[src/rtl/lvt_wr_sched.sv]
// Write scheduler for the 2R/4W LVT RAM: per-lane FIFOs, same-address heads serialised by lane order.
// Optional collision counter is built only when WSCHED_COLL_CNT_EN is defined.

module lvt_wr_sched_lane #(
  parameter int AW    = 11,
  parameter int DW    = 32,
  parameter int DEPTH = 4
) (
  input  logic          clk,
  input  logic          rst,
  input  logic          in_valid,
  output logic          in_ready,
  input  logic [AW-1:0] in_addr,
  input  logic [DW-1:0] in_data,
  input  logic          issue,
  output logic          empty,
  output logic [AW-1:0] head_addr,
  output logic [DW-1:0] head_data,
  output logic          w_enb,
  output logic [AW-1:0] w_addr,
  output logic [DW-1:0] w_din
);
  localparam int PW = $clog2(DEPTH);
  localparam int CW = PW + 1;

  logic [PW-1:0]                wr_ptr, rd_ptr;
  logic [CW-1:0]                cnt;
  logic [DEPTH-1:0][AW-1:0]     addr_mem;
  logic [DEPTH-1:0][DW-1:0]     data_mem;
  logic                         push, pop;

  // Full is judged on the registered count only, so a same-cycle pop never frees a slot.
  assign in_ready  = (cnt != CW'(DEPTH));
  assign empty     = (cnt == '0);
  assign push      = in_valid & in_ready;
  assign pop       = issue & ~empty;
  assign head_addr = addr_mem[rd_ptr];
  assign head_data = data_mem[rd_ptr];

  always_ff @(posedge clk) begin
    if (push) begin
      addr_mem[wr_ptr] <= in_addr;
      data_mem[wr_ptr] <= in_data;
    end
  end

  always_ff @(posedge clk or posedge rst) begin
    if (rst) begin
      wr_ptr <= '0;
      rd_ptr <= '0;
      cnt    <= '0;
      w_enb  <= 1'b0;
      w_addr <= '0;
      w_din  <= '0;
    end else begin
      if (push) wr_ptr <= wr_ptr + PW'(1);
      if (pop)  rd_ptr <= rd_ptr + PW'(1);
      cnt   <= cnt + CW'(push) - CW'(pop);
      w_enb <= pop;
      if (pop) begin
        w_addr <= head_addr;
        w_din  <= head_data;
      end
    end
  end
endmodule

module lvt_wr_sched #(
  parameter int BLOCKSIZE  = 10,
  parameter int FIFO_DEPTH = 4,
  parameter int DATA_W     = 32
) (
  input  logic                 clk,
  input  logic                 rst,
  input  logic                 in_valid_1,
  input  logic                 in_valid_2,
  input  logic                 in_valid_3,
  input  logic                 in_valid_4,
  output logic                 in_ready_1,
  output logic                 in_ready_2,
  output logic                 in_ready_3,
  output logic                 in_ready_4,
  input  logic [BLOCKSIZE:0]   in_addr_1,
  input  logic [BLOCKSIZE:0]   in_addr_2,
  input  logic [BLOCKSIZE:0]   in_addr_3,
  input  logic [BLOCKSIZE:0]   in_addr_4,
  input  logic [DATA_W-1:0]    in_data_1,
  input  logic [DATA_W-1:0]    in_data_2,
  input  logic [DATA_W-1:0]    in_data_3,
  input  logic [DATA_W-1:0]    in_data_4,
  output logic                 w_enb_1,
  output logic                 w_enb_2,
  output logic                 w_enb_3,
  output logic                 w_enb_4,
  output logic [BLOCKSIZE:0]   w_addr_1,
  output logic [BLOCKSIZE:0]   w_addr_2,
  output logic [BLOCKSIZE:0]   w_addr_3,
  output logic [BLOCKSIZE:0]   w_addr_4,
  output logic [DATA_W-1:0]    w_din_1,
  output logic [DATA_W-1:0]    w_din_2,
  output logic [DATA_W-1:0]    w_din_3,
  output logic [DATA_W-1:0]    w_din_4,
  output logic                 idle
`ifdef WSCHED_COLL_CNT_EN
  ,
  output logic [15:0]          coll_cnt
`endif
);
  localparam int NUM_LANES = 4;
  localparam int AW        = BLOCKSIZE + 1;

  logic [NUM_LANES-1:0]             vld, rdy, empty, blk, issue, enb;
  logic [NUM_LANES-1:0][AW-1:0]     addr, head_addr, waddr;
  logic [NUM_LANES-1:0][DATA_W-1:0] data, head_data, wdin;

  assign vld  = {in_valid_4, in_valid_3, in_valid_2, in_valid_1};
  assign addr = {in_addr_4, in_addr_3, in_addr_2, in_addr_1};
  assign data = {in_data_4, in_data_3, in_data_2, in_data_1};

  assign {in_ready_4, in_ready_3, in_ready_2, in_ready_1} = rdy;
  assign {w_enb_4, w_enb_3, w_enb_2, w_enb_1}             = enb;
  assign {w_addr_4, w_addr_3, w_addr_2, w_addr_1}         = waddr;
  assign {w_din_4, w_din_3, w_din_2, w_din_1}             = wdin;

  for (genvar k = 0; k < NUM_LANES; k++) begin : g_lane
    lvt_wr_sched_lane #(.AW(AW), .DW(DATA_W), .DEPTH(FIFO_DEPTH)) u_lane (
      .clk      (clk),
      .rst      (rst),
      .in_valid (vld[k]),
      .in_ready (rdy[k]),
      .in_addr  (addr[k]),
      .in_data  (data[k]),
      .issue    (issue[k]),
      .empty    (empty[k]),
      .head_addr(head_addr[k]),
      .head_data(head_data[k]),
      .w_enb    (enb[k]),
      .w_addr   (waddr[k]),
      .w_din    (wdin[k])
    );
  end

  // A head is held back by any eligible lower lane with the same address, even one itself blocked.
  always_comb begin
    blk = '0;
    for (int k = 1; k < NUM_LANES; k++)
      for (int j = 0; j < k; j++)
        if (!empty[j] && head_addr[j] == head_addr[k]) blk[k] = 1'b1;
  end

  assign issue = ~empty & ~blk;
  assign idle  = (&empty) & ~(|enb);

`ifdef WSCHED_COLL_CNT_EN
  logic [2:0]  nblk;
  logic [16:0] coll_sum;

  always_comb begin
    nblk = '0;
    for (int k = 0; k < NUM_LANES; k++)
      if (!empty[k] && blk[k]) nblk = nblk + 3'd1;
  end

  assign coll_sum = {1'b0, coll_cnt} + 17'(nblk);

  always_ff @(posedge clk or posedge rst) begin
    if (rst) coll_cnt <= '0;
    else     coll_cnt <= coll_sum[16] ? 16'hFFFF : coll_sum[15:0];
  end
`endif
endmodule

[config.mk]
export PLATFORM = asap7
export DESIGN_NAME = lvt_wr_sched
export DESIGN_NICKNAME = d
export VERILOG_FILES = /design/src/rtl/lvt_wr_sched.sv
export SDC_FILE = /design/constraint.sdc
export NUM_CORES = 1
export LEC_CHECK = 0
export BUFFER_PORTS_ARGS = -buffer_cell BUFx2_ASAP7_75t_R
export CORE_UTILIZATION = 45
export CORNER = TC
export DETAILED_ROUTE_END_ITERATION = 10
export GPL_TIMING_DRIVEN = 0
export REMOVE_ABC_BUFFERS = 1
export SLEW_MARGIN = 20
export SYNTH_ARGS = -nofsm -noshare
export SYNTH_HDL_FRONTEND = slang
export SYNTH_SLANG_ARGS = --single-unit
[constraint.sdc]
# times in ps, capacitances in fF
create_clock -name clk -period 830 [get_ports clk]
set_clock_uncertainty 20 [all_clocks]
set_input_delay 83 -clock clk [delete_from_list [all_inputs] [get_ports clk]]
set_output_delay 83 -clock clk [all_outputs]
set_load 3 [all_outputs]
* Word level (Yosys, flattened, before mapping) *
Index checks and enable logic that the tools add are counted.
Widths: inputs -> output; s select.

storage, ports and cells
  memories kept = 0
  memory bits (writable) = 0
  ROM bits = 0
  register bits = 892
  output and inout port bits = 181
  latch bits = 0

cells by class
  $add $sub $neg = 16
  magnitude comparators = 12
  $mul = 0
  shift-type cells = 0
  equality and inequality tests = 10
  reductions and logical operators = 19
  bitwise logic cells = 17
  div/mod/pow operators = 0
  mux-type cells = 46

operator list
  kind                 number
  $bwmux 128           4
  $bmux 32 s2          4
  $demux 32 s2         4
  $mux 32              8
  $bwmux 44            4
  $bmux 11 s2          4
  $demux 11 s2         4
  $mux 11              8
  $eq 11x11->1         6
  $lt 2x3->1 const B   8
  $add 2x1->2 const B  8
  $add 3x1->3          4
  $logic_not 3->1      4
  $ne 3x3->1 const B   4
  $sub 3x1->3          4
  $logic_and 1x1->1    10
  $and 1x1->1          9
  $ge 2x1->1 const B   4
  $not 4->4            2
  $mux 1               6
  $not 1->1            5
  $and 4x4->4          1
  $reduce_and 4->1     1
  $reduce_or 4->1      1
  $logic_not 1->1      3

* Longest topological paths before layout *
Gate-level depths: netlist (run 1).

  depth after elaboration = 11
  gate-level depth with buffers = 14
  gate-level depth less buffers = 11

* Cells and area by module *
A second synthesis (run 1) with hierarchy kept.

second synthesis, totals
  cells, all modules = 4814
  area, all modules = 620.860 sq um

by module, submodules not included
  module                                     instances  area an instance (sq um)  cells an instance
  lvt_wr_sched_lane at g_lane[0].u_lane ...  3          151.676                   1168
  lvt_wr_sched_lane at g_lane[3].u_lane      1          152.055                   1210
  lvt_wr_sched                               1          13.778                    100

* Worst setup path before layout (run 1) *
OpenSTA, ideal clock, no wires.

  path type = register -> register
  from = register g_lane[2].u_lane.rd_ptr[0]
  to = register g_lane[3].u_lane.cnt[2]
  arrival = 452.6 ps
  setup time = 18.9 ps
  stages on the path, launching flop included = 14
  setup slack = 338.5 ps
  path buffers = 3
  data required time = 791.1 ps
  cell sequence = DFFASRHQNx1 -> BUFx6f -> BUFx2 -> OA211x2 -> OR4x1 -> AOI22x1 -> AND5x1 -> AOI22x1 -> BUFx6f -> NAND3x1 -> NAND2x1 -> FAx1 -> XNOR2x2 -> XNOR2x2

between the ends
  word-level cells in the longest chain between the ends = 9

RTL lines
  item                           line  source
  start, declared                26    logic [PW-1:0] wr_ptr, rd_ptr;
  start signal, assigned         57    if (pop) rd_ptr <= rd_ptr + PW'(1);
  $bmux 11 s2                    37    assign head_addr = addr_mem[rd_ptr];
  $mux 11 (implied by the code)  37
  $eq 11x11->1                   148   if (!empty[j] && head_addr[j] == head_addr[k]) blk[k] = 1'b1;
  $logic_and 1x1->1              148
  $mux 1                         148
  $not 4->4                      151   assign issue = ~empty & ~blk;
  $and 4x4->4                    151
  $and 1x1->1                    36    assign pop = issue & ~empty;
  $sub 3x1->3                    58    cnt <= cnt + CW'(push) - CW'(pop);
  end signal, assigned           58
  end, declared                  27    logic [CW-1:0] cnt;

Every way passes these cells. The select of a mux whose other input is x is not followed.
A chain may end at the register's enable or synchronous reset.

* Worst setup path after layout (run 1) *
  from = register g_lane[1].u_lane.rd_ptr[0]
  to = register g_lane[1].u_lane.w_din[23]

between the ends
  word-level cells in the longest chain between the ends = 8

RTL lines
  item                           line  source
  start, declared                26
  start signal, assigned         57
  $bmux 11 s2                    37
  $mux 11 (implied by the code)  37
  $eq 11x11->1                   148
  $logic_and 1x1->1              148
  $mux 1                         148
  $not 4->4                      151
  $and 4x4->4                    151
  $and 1x1->1                    36
  end signal, assigned           62    w_din <= head_data;
  end, declared                  21    output logic [DW-1:0] w_din

Parallel ways exist; a longest one is shown, timed or not. The select of a mux whose other input is x is not followed.

==> impl_metrics.ini, run 1 <==
[worst_setup_path]
worstPathCellList = BUFx6f > INVx2 > AOI211x1 > OA211x2 > OR4x1 > NOR3x1 > AO31x2 > INVx2 > BUFx10 > BUFx10 > OA21x2
cp_slowest_cell = DFFASRHQNx1
arrival_ps = 847
critical_path.max_fanout = 48
critPathBufInv = 5
critPathLaunchType = flop
cp_top_family = buffers and inverters
worst_path_largest_cell_delay_ps = 105
crit_type = flop to flop
cp-end-kind = flop
cp.required_ps = 907

[timing]
fin_setup_tns_ps = 0
maxSlewViolCount = 0
max_freq_mhz = 1300
slew-limit-headroom_pct = 28.5
fin_crit_sh_pct = 92.8
fin_crit_ps = 770
setup_viol = 0
worst_pin_slew_ps = 229
hold_violations = 0
rsz0062_at_grt = false

[die]
die-area_sq_um = 1460
rows = 133
core_area_sq_um = 1300
die_w_um = 38.2
initial_core_util_pct = 45.3
ios = 359
chipHeight_um = 38.2

[power_and_ir_drop]
p_sw_w = 0.00283
p_leak_nw = 552
seqPwrFrac_pct = 36.7
peakVddDrop_mv = 3.11
power_w = 0.00799
p_per_area_nw_per_um2 = 11600
p_comb_share_pct = 51.3
clkPwrFrac_pct = 12.0
swShare_pct = 35.5
intPower_w = 0.00515

[global_route]
overflow = 0
grt_pass1_wl_um = 19600
grtUsageTotal_pct = 10.5
grt_max_degree = 50
grt_pass1_vias = 35800

[clock_network]
cts_buffer_depth = 3
h-tree-depth = 2
cts.sinks = 892
cts_tree = done
numCtsBuffers = 50
cts_setup_buffers = 0
root_buffer = BUFx8
clk_latency_ps = 109
path_clk_slew_ps = 20

[yosys]
synth_top_area_share_pct = 34.1
synthFlopType = DFFHQNx1
netlist_top_cells_area = DFFHQNx1, DFFASRHQNx1, AO21x1
synthArstFlopShare_pct = 22.9
avgSynthCellArea_sq_um = 0.134
ys_types = 43
ys.warnings.count = 1
synth_seq_cells = 892
seq_area_frac_synth_pct = 47.3
synth.largest_area_cell = DFFHQNx1
syn_inst = 4383
syn_area_sq_um = 588

[place]
place.gp.congestion = 0.543
place_area_sq_um = 643
dp.final_hpwl_um = 9050
portBuffers = 358

[route]
antenna_left = 0
vias_per_cell = 7.03
vias = 39400
wire_per_inst_um = 2.30
drt-pass1-iter-count = 4
drc_errors = 0
totalWireLength_um = 12900
first_iter_violations = 781

[layout]
final_common_cell = AO21x1
design_area_sq_um = 691
final_core_util_pct = 53.3
final_cell_mix = AO21x1, NOR2x1, BUFx2
nNetsFinal = 5413
area_growth_pct = 17.5
antenna_cells = 0
drive_gt1_share_pct = 31.2

[job]
max_cap_violations = 0

[status]
status = finished clean

[worst_hold_path]
hold_class = primary input to flop
-- power by group through the flow --
stage | Combinational, W | Clock (W) | Sequential, W
floorplan | 0.00325 | 0 | 0.00305
detailed placement | 0.00407 | 0 | 0.00298
finish | 0.00410 | 0.000956 | 0.00293
global placement | 0.00385 | 0 | 0.00314
global route | 0.00430 | 0.00101 | 0.00297
CTS | 0.00412 | 0.000972 | 0.00294
-- through the flow --
stage               setup slack, ps  hold WS [ps]  std cells
floorplan                      -459          36.1       4270
global route                   29.4          1.18       5607
finish                         59.6          11.0       5607
detailed placement             52.5          38.0       5158
global placement               -878          37.9       4961
CTS                            50.1         0.132       5605
-- cell type report --
cell class                 instances  area (sq um)
fill                            6918           606
sequential                       892           278
multi-input combinational       2721           265
timing repair buffer             910          87.3
inverter                         453          20.1
clock buffer                      75          19.1
tap                              333          9.71
tie                              204          8.92
clock inverter                    19          2.43
-- layer usage --
metal / GRT usage [%] / wire [um] / vias to the layer above
M1: - / - / 15800
M6: 0 / 0 / 0
M5: 2.06 / 390 / 0
M3: 21.0 / 6060 / 1478
M7: 0 / 0 / -
M4: 2.19 / 943 / 295
M2: 25.9 / 5520 / 21800
-- sequential cells by signal (all words and copies together) (netlist names) --
name	count
g_lane.u_lane.data_mem	512
g_lane.u_lane.w_din	128
g_lane.u_lane.wr_ptr	8
g_lane.u_lane.addr_mem	176
g_lane.u_lane.w_enb	4
g_lane.u_lane.cnt	12
g_lane.u_lane.w_addr	44
g_lane.u_lane.rd_ptr	8
-- tightest hold or removal path, stage by stage --
cell and delay (ps):
BUFx2 15, BUFx2 17, BUFx2 20, AO21x1 21
-- Yosys cell counts, types with 25 or more instances --
| cell | n |
|---|---|
| XNOR2x2 | 49 |
| OR2x2 | 39 |
| NAND2x1 | 254 |
| AO221x1 | 35 |
| INVx1 | 449 |
| OR3x1 | 81 |
| AOI211x1 | 32 |
| OR4x1 | 25 |
| NOR2x1 | 728 |
| AND3x1 | 60 |
| OA21x2 | 114 |
| DFFASRHQNx1 | 204 |
| DFFHQNx1 | 688 |
| AO21x1 | 754 |
| AND2x2 | 135 |
| AOI21x1 | 66 |
| BUFx2 | 275 |
| OA211x2 | 249 |
| BUFx3 | 25 |
-- final timing paths --
path,start,end,slack (ps),cells after the start
hold reg to reg,g_lane[3].u_lane.w_din[16]$_DFFE_PP0P_,g_lane[3].u_lane.w_din[16]$_DFFE_PP0P_,37,1
max in group asynchronous,rst,g_lane[0].u_lane.w_din[26]$_DFFE_PP0P_,672,6
setup reg to reg,g_lane[1].u_lane.rd_ptr[0]$_DFFE_PP0P_,g_lane[1].u_lane.w_din[23]$_DFFE_PP0P_,60,11
min in group asynchronous,rst,g_lane[1].u_lane.w_din[11]$_DFFE_PP0P_,13,5
setup / recovery,g_lane[1].u_lane.rd_ptr[0]$_DFFE_PP0P_,g_lane[1].u_lane.w_din[23]$_DFFE_PP0P_,60,11
hold / removal,in_data_3[10],g_lane[2].u_lane.data_mem[10]$_DFFE_PP_,11,4
-- what timing repair did --
action                    in CTS  in global routing
resized for setup              0                  0
hold endpoints to repair     718                  0
hold buffers                 353                  0
-- logic make-up after synthesis --
logic type	after synthesis	synth area share, %
AOI/OAI and AO/OA	1307	23.0
xor gates and xnor gates	69	1.88
adders and majority gates	3	0.104
buffers and inverters	769	7.62
DFF	892	47.3
other	1	0.00744
and+or+nand+nor	1342	20.2
(Power assumes the default switching activity.)
==> run 2: changes to the inputs <==
- clock period: 830 -> 780 ps (I/O delays scaled with it)
==> run 2 against run 1 <==
Worst hold slack got worse by 3.1 ps. Core utilization rose by 1.0 points. Sequential cell count did not move. Final cell count rose by 3.3%. Largest power group unchanged. Critical path type unchanged. Largest cell class unchanged. Global-route usage rose by 0.13 points. Cell area rose by 2.0%. Clock power rose by 7%.
==> impl_metrics.ini, run 2 (synthesis gave the netlist of run 1 again) <==
[worst_setup_path]
cp.required_ps = 857
cp_slowest_cell = DFFASRHQNx1
critPathBufInv = 5
cp_top_family = buffers and inverters
arrival_ps = 788
crit_type = flop to flop
worstPathCellList = BUFx6f > INVx2 > AOI211x1 > OA211x2 > OR4x1 > NOR3x1 > AO31x2 > INVx2 > BUFx10 > BUFx10 > OA21x2
critPathLaunchType = flop
cp-end-kind = flop
critical_path.max_fanout = 41
worst_path_largest_cell_delay_ps = 103

[timing]
fin_crit_ps = 711
max_freq_mhz = 1410
maxSlewViolCount = 0
finalWorstSetupSlack_ps = 69.4
setup_viol = 0
hold_violations = 0
slew-limit-headroom_pct = 44.3
fin_crit_sh_pct = 91.1
worst_pin_slew_ps = 178
rsz0062_at_grt = false
whs_ps = 7.93

[status]
status = finished clean

[place]
place_ws_ps = 2.54
dp.final_hpwl_um = 9050
place.gp.congestion = 0.543
place_area_sq_um = 643
portBuffers = 358

[die]
die-area_sq_um = 1460
rows = 133
initial_core_util_pct = 45.3
core_area_sq_um = 1300
chipHeight_um = 38.2
ios = 359
die_w_um = 38.2

[layout]
area_growth_pct = 19.8
top_regs = g_lane.u_lane.data_mem x512, g_lane.u_lane.addr_mem x176, g_lane.u_lane.w_din x128
final_common_cell = BUFx2
design_area_sq_um = 705
antenna_cells = 0
drive_gt1_share_pct = 33.5
final_cell_mix = BUFx2, AO21x1, NOR2x1
top_register = g_lane.u_lane.data_mem
nNetsFinal = 5597
largest_reg_flops = 512

[global_route]
overflow = 0
grt_pass1_vias = 36900
grt_max_degree = 50
grtUsageTotal_pct = 10.6
grt_pass1_wl_um = 19800

[clock_network]
clk_latency_ps = 109
numCtsBuffers = 50
cts_resized = 0
cts_tree = done
cts_buffer_depth = 3
path_clk_slew_ps = 19
root_buffer = BUFx8
cts_setup_buffers = 0
cts.sinks = 892
h-tree-depth = 2

[route]
drc_errors = 0
vias = 40400
wire_per_inst_um = 2.26
vias_per_cell = 6.98
first_iter_violations = 705
drt-pass1-iter-count = 5
totalWireLength_um = 13100
antenna_left = 0

[power_and_ir_drop]
p_per_area_nw_per_um2 = 12200
peakVddDrop_mv = 3.33
p_leak_nw = 565

[worst_hold_path]
hold_class = primary input to flop

[job]
max_cap_violations = 0
## run 2: cell count changes in the layout (fill, tap and decap cells not counted)
cell    previous run  this run
AO31x2             1         2
BUFx2            719       902
## run 2: path summary, 6_finish.rpt
| path | startpoint | to | slack, ps | cells past startpoint |
|---|---|---|---|---|
| max reg2reg | g_lane[1].u_lane.rd_ptr[0]$_DFFE_PP0P_ | g_lane[1].u_lane.w_din[6]$_DFFE_PP0P_ | 69 | 11 |
| min reg2reg | g_lane[3].u_lane.w_din[16]$_DFFE_PP0P_ | g_lane[3].u_lane.w_din[16]$_DFFE_PP0P_ | 37 | 1 |
| max in group asynchronous | rst | g_lane[0].u_lane.w_din[26]$_DFFE_PP0P_ | 611 | 7 |
| min in group asynchronous | rst | g_lane[1].u_lane.w_din[11]$_DFFE_PP0P_ | 26 | 6 |
| max | g_lane[1].u_lane.rd_ptr[0]$_DFFE_PP0P_ | g_lane[1].u_lane.w_din[6]$_DFFE_PP0P_ | 69 | 11 |
| min | in_data_1[14] | g_lane[0].u_lane.data_mem[14]$_DFFE_PP_ | 8 | 4 |
## run 2: tightest hold or removal path, stage by stage
cell    delay, ps
BUFx2          16
BUFx2          17
BUFx2          21
AO21x1         21
## run 2: cell type report
class,count,area [sq um]
tie cells,204,8.92
multi-input cells,2722,266
inverters,453,20.1
fillers,6958,593
clock inverters,19,2.43
flip-flops and latches,892,278
clock buffers,75,19.1
well taps,333,9.71
repair buffers,1093,101
## run 2: what timing repair did
action | in CTS | in global routing
hold buffers | 535 | 1
setup endpoints to repair | 0 | 16
endpoints found under the hold margin | 726 | 1
## run 2: per-stage QoR
step	power, W	instances	util (%)	TNS (ps)
2_1_floorplan	0.00670	4270	-	-54447
4_1_cts	0.00864	5787	54.2	0
3_3_place_gp	0.00741	4961	46.9	-161165
6_report	0.00861	5791	54.3	0
5_1_grt	0.00892	5791	54.3	0
3_5_place_dp	0.00750	5158	49.6	0
## run 2: metal layers
layer	part of all wire, %	global-route usage [%]	vias to the layer above	routed length (um)
M1	-	-	16200	-
M2	42	26.0	22300	5530
M3	48	21.6	1608	6240
M4	7.5	2.17	284	983
M5	2.8	1.95	0	361
M6	0	0	0	0
M7	0	0	-	0
## run 2: where the power goes
| group | total [W] | internal, W | switching (W) |
|---|---|---|---|
| combinational | 0.00447 | 0.00241 | 0.00206 |
| clock | 0.00102 | 0.000522 | 0.000496 |
| sequential | 0.00312 | 0.00263 | 0.000490 |
==> run 3: changes to the inputs <==
- ABC_AREA: unset -> 1
- CORE_ASPECT_RATIO: unset -> 0.9
==> run 3 against run 2 <==
Core utilization down 0.63 points. Final cell count increased by 0.60%. Via count shrank 3.9%. Routed wire length is 5.0% lower. Die area up 1.6%. Critical endpoint is now g_lane[2].u_lane.w_addr[8]$_DFFE_PP0P_. Highest routed layer unchanged.
==> impl_metrics.ini, run 3 <==
[status]
status = finished clean

[worst_setup_path]
crit_type = flop to flop
cp-end-kind = flop
cpMostUsedCell = NOR2x1
critPathLaunchType = flop
worstPathCellList = BUFx6f > BUFx6f > BUFx6f > INVx4 > BUFx24 > NOR2x1 > NOR2x1 > NOR2x1 > XOR2x2 > NOR2x1 > NAND2x1 > NOR2x1 > NAND2x1 > NAND3x2 > BUFx12f > BUFx12 > INVx2 > AO21x1
cp_slowest_cell = DFFASRHQNx1
cp_top_family = buffers and inverters
arrival_ps = 802
worst_path_largest_cell_delay_ps = 87
cp.required_ps = 845
critical_path.max_fanout = 45
critPathBufInv = 8

[layout]
drive_gt1_share_pct = 29.4
top_register = g_lane.u_lane.data_mem
fillers = 7040
final_common_cell = NOR2x1
final_cell_mix = NOR2x1, AO21x1, BUFx2
antenna_cells = 0
nNetsFinal = 5647
area_growth_pct = 18.2
fin_cells = 5826
largest_reg_flops = 512
design_area_sq_um = 707
top_regs = g_lane.u_lane.data_mem x512, g_lane.u_lane.addr_mem x176, g_lane.u_lane.w_din x128

[route]
vias = 38800
drt-pass1-iter-count = 4
wire_per_inst_um = 2.14
wl_m4_um = 606
vias_per_cell = 6.66
drt-m2-wl_um = 5220
antenna_left = 0
first_iter_violations = 759
wl_m3_um = 6080
totalWireLength_um = 12500
drc_errors = 0

[global_route]
grt.busiest_layer = M2
use_m3_pct = 20.7
m4_usage_pct = 1.48
use_m2_pct = 23.6
overflow = 0
grt_max_degree = 87
grtUsageTotal_pct = 9.99
grt_pass1_vias = 35800
grt_pass1_wl_um = 19200

[timing]
fin_crit_ps = 738
hold_violations = 0
maxSlewViolCount = 0
setup_viol = 0
finalWorstSetupSlack_ps = 42.2
slew-limit-headroom_pct = 34.0
rsz0062_at_grt = false
worst_pin_slew_ps = 211
max_freq_mhz = 1360
fin_crit_sh_pct = 94.6

[clock_network]
h-tree-depth = 2
cts.sinks = 892
cts_tree = done
root_buffer = BUFx8
cts_setup_buffers = 0
numCtsBuffers = 50
cts_buffer_depth = 3
path_clk_slew_ps = 20
clk_latency_ps = 110

[yosys]
syn_inst = 4499
synthArstFlopShare_pct = 22.9
yosysMostFrequentCell = NOR2x1
synth.largest_area_cell = DFFHQNx1
netlist_top_cells_area = DFFHQNx1, NOR2x1, AO21x1
synth_compound_area_share_pct = 19.0
syn_area_sq_um = 598
synthXorXnorAreaFrac_pct = 2.28
synth_comb_area_leader = simple AND/OR/NAND/NOR gates
avgSynthCellArea_sq_um = 0.133
ys.warnings.count = 1
ys_types = 38
yosys.area_share.adder_pct = 0.102
synthFlopType = DFFHQNx1
synthSimpleGateAreaFrac_pct = 26.0
synth_commonest_cells = NOR2x1, AO21x1, DFFHQNx1, AND2x2, INVx1
synth_top_area_share_pct = 33.6
seq_area_frac_synth_pct = 46.5
synth_seq_cells = 892

[place]
portBuffers = 358
placed_cells = 5299
place_area_sq_um = 652
place_ws_ps = 48.6
place.gp.congestion = 0.544
dp.final_hpwl_um = 8680

[worst_hold_path]
hold_class = primary input to flop

[power_and_ir_drop]
p_per_area_nw_per_um2 = 12400
seqPwrFrac_pct = 35.4
clkPwrFrac_pct = 12.0
p_leak_nw = 564
p_sw_w = 0.00323
p_comb_share_pct = 52.6
intPower_w = 0.00555
swShare_pct = 36.8
peakVddDrop_mv = 4.28

[die]
initial_core_util_pct = 45.4
core_area_sq_um = 1320
die_w_um = 40.4
chipHeight_um = 36.6
ios = 359
die-area_sq_um = 1480
rows = 127

[job]
max_cap_violations = 0
## run 3: power by group through the flow
stage          Combinational (W)  Sequential (W)  Clock [W]
2_1_floorplan            0.00370         0.00323          0
3_3_place_gp             0.00434         0.00331          0
3_5_place_dp             0.00456         0.00316          0
4_1_cts                  0.00466         0.00312    0.00107
5_1_grt                  0.00486         0.00315    0.00111
6_report                 0.00462         0.00311    0.00106
## run 3: worst min-delay path: stages
cell and delay, ps:
BUFx2 15, BUFx2 17, BUFx2 21, AO21x1 21
## run 3: kinds of logic after synthesis
group,after synthesis
and+or+nand+nor,1753
AOI/OAI and AO/OA,1200
DFF,892
buffers and inverters,565
xor gates and xnor gates,85
adders and majority gates,3
other,1
## run 3: layout make-up
| type | count | area [sq um] | share of cell area (%) |
|---|---|---|---|
| Multi-Input combinational cell | 3041 | 283 | 40.1 |
| Sequential cell | 892 | 278 | 39.3 |
| Timing Repair Buffer | 1009 | 92.2 | 13.1 |
| Clock buffer | 82 | 21.0 | 2.98 |
| Inverter | 268 | 12.2 | 1.73 |
| Tap cell | 318 | 9.27 | 1.31 |
| Tie cell | 204 | 8.92 | 1.26 |
| Clock inverter | 12 | 1.74 | 0.246 |
## run 3: per-stage QoR
stage / hold WS, ps / utilization (%) / power, W / TNS, ps
final: 7.80 / 53.7 / 0.00879 / 0
after global routing: 0.0795 / 53.7 / 0.00912 / 0
after CTS: 0.0413 / 53.7 / 0.00885 / 0
after detailed placement: 37.5 / 49.5 / 0.00772 / 0
after global placement: 36.8 / 46.9 / 0.00765 / -187956
after floorplan: 34.8 / - / 0.00692 / -66988
## run 3: path summary, 6_finish.rpt
path,slack (ps),end,cells after the start,startpoint
max in group asynchronous,566,g_lane[2].u_lane.w_din[19]$_DFFE_PP0P_,7,rst
setup reg to reg,42,g_lane[2].u_lane.w_addr[8]$_DFFE_PP0P_,18,g_lane[2].u_lane.rd_ptr[1]$_DFFE_PP0P_
setup / recovery,42,g_lane[2].u_lane.w_addr[8]$_DFFE_PP0P_,18,g_lane[2].u_lane.rd_ptr[1]$_DFFE_PP0P_
hold / removal,8,g_lane[2].u_lane.data_mem[109]$_DFFE_PP_,4,in_data_3[13]
hold reg to reg,37,g_lane[2].u_lane.w_din[31]$_DFFE_PP0P_,1,g_lane[2].u_lane.w_din[31]$_DFFE_PP0P_
min in group asynchronous,14,g_lane[3].u_lane.w_din[9]$_DFFE_PP0P_,5,rst
## run 3: per-layer routing
layer	share of wire (%)	vias to the layer above
M3	49	1259
M6	0	0
M5	4.5	0
M7	0	-
M1	-	16100
M2	42	21000
M4	4.9	369
## run 3: what timing repair did
item,in CTS,in global routing
hold endpoints to repair,719,2
hold buffers,432,1
gates resized for setup,0,0
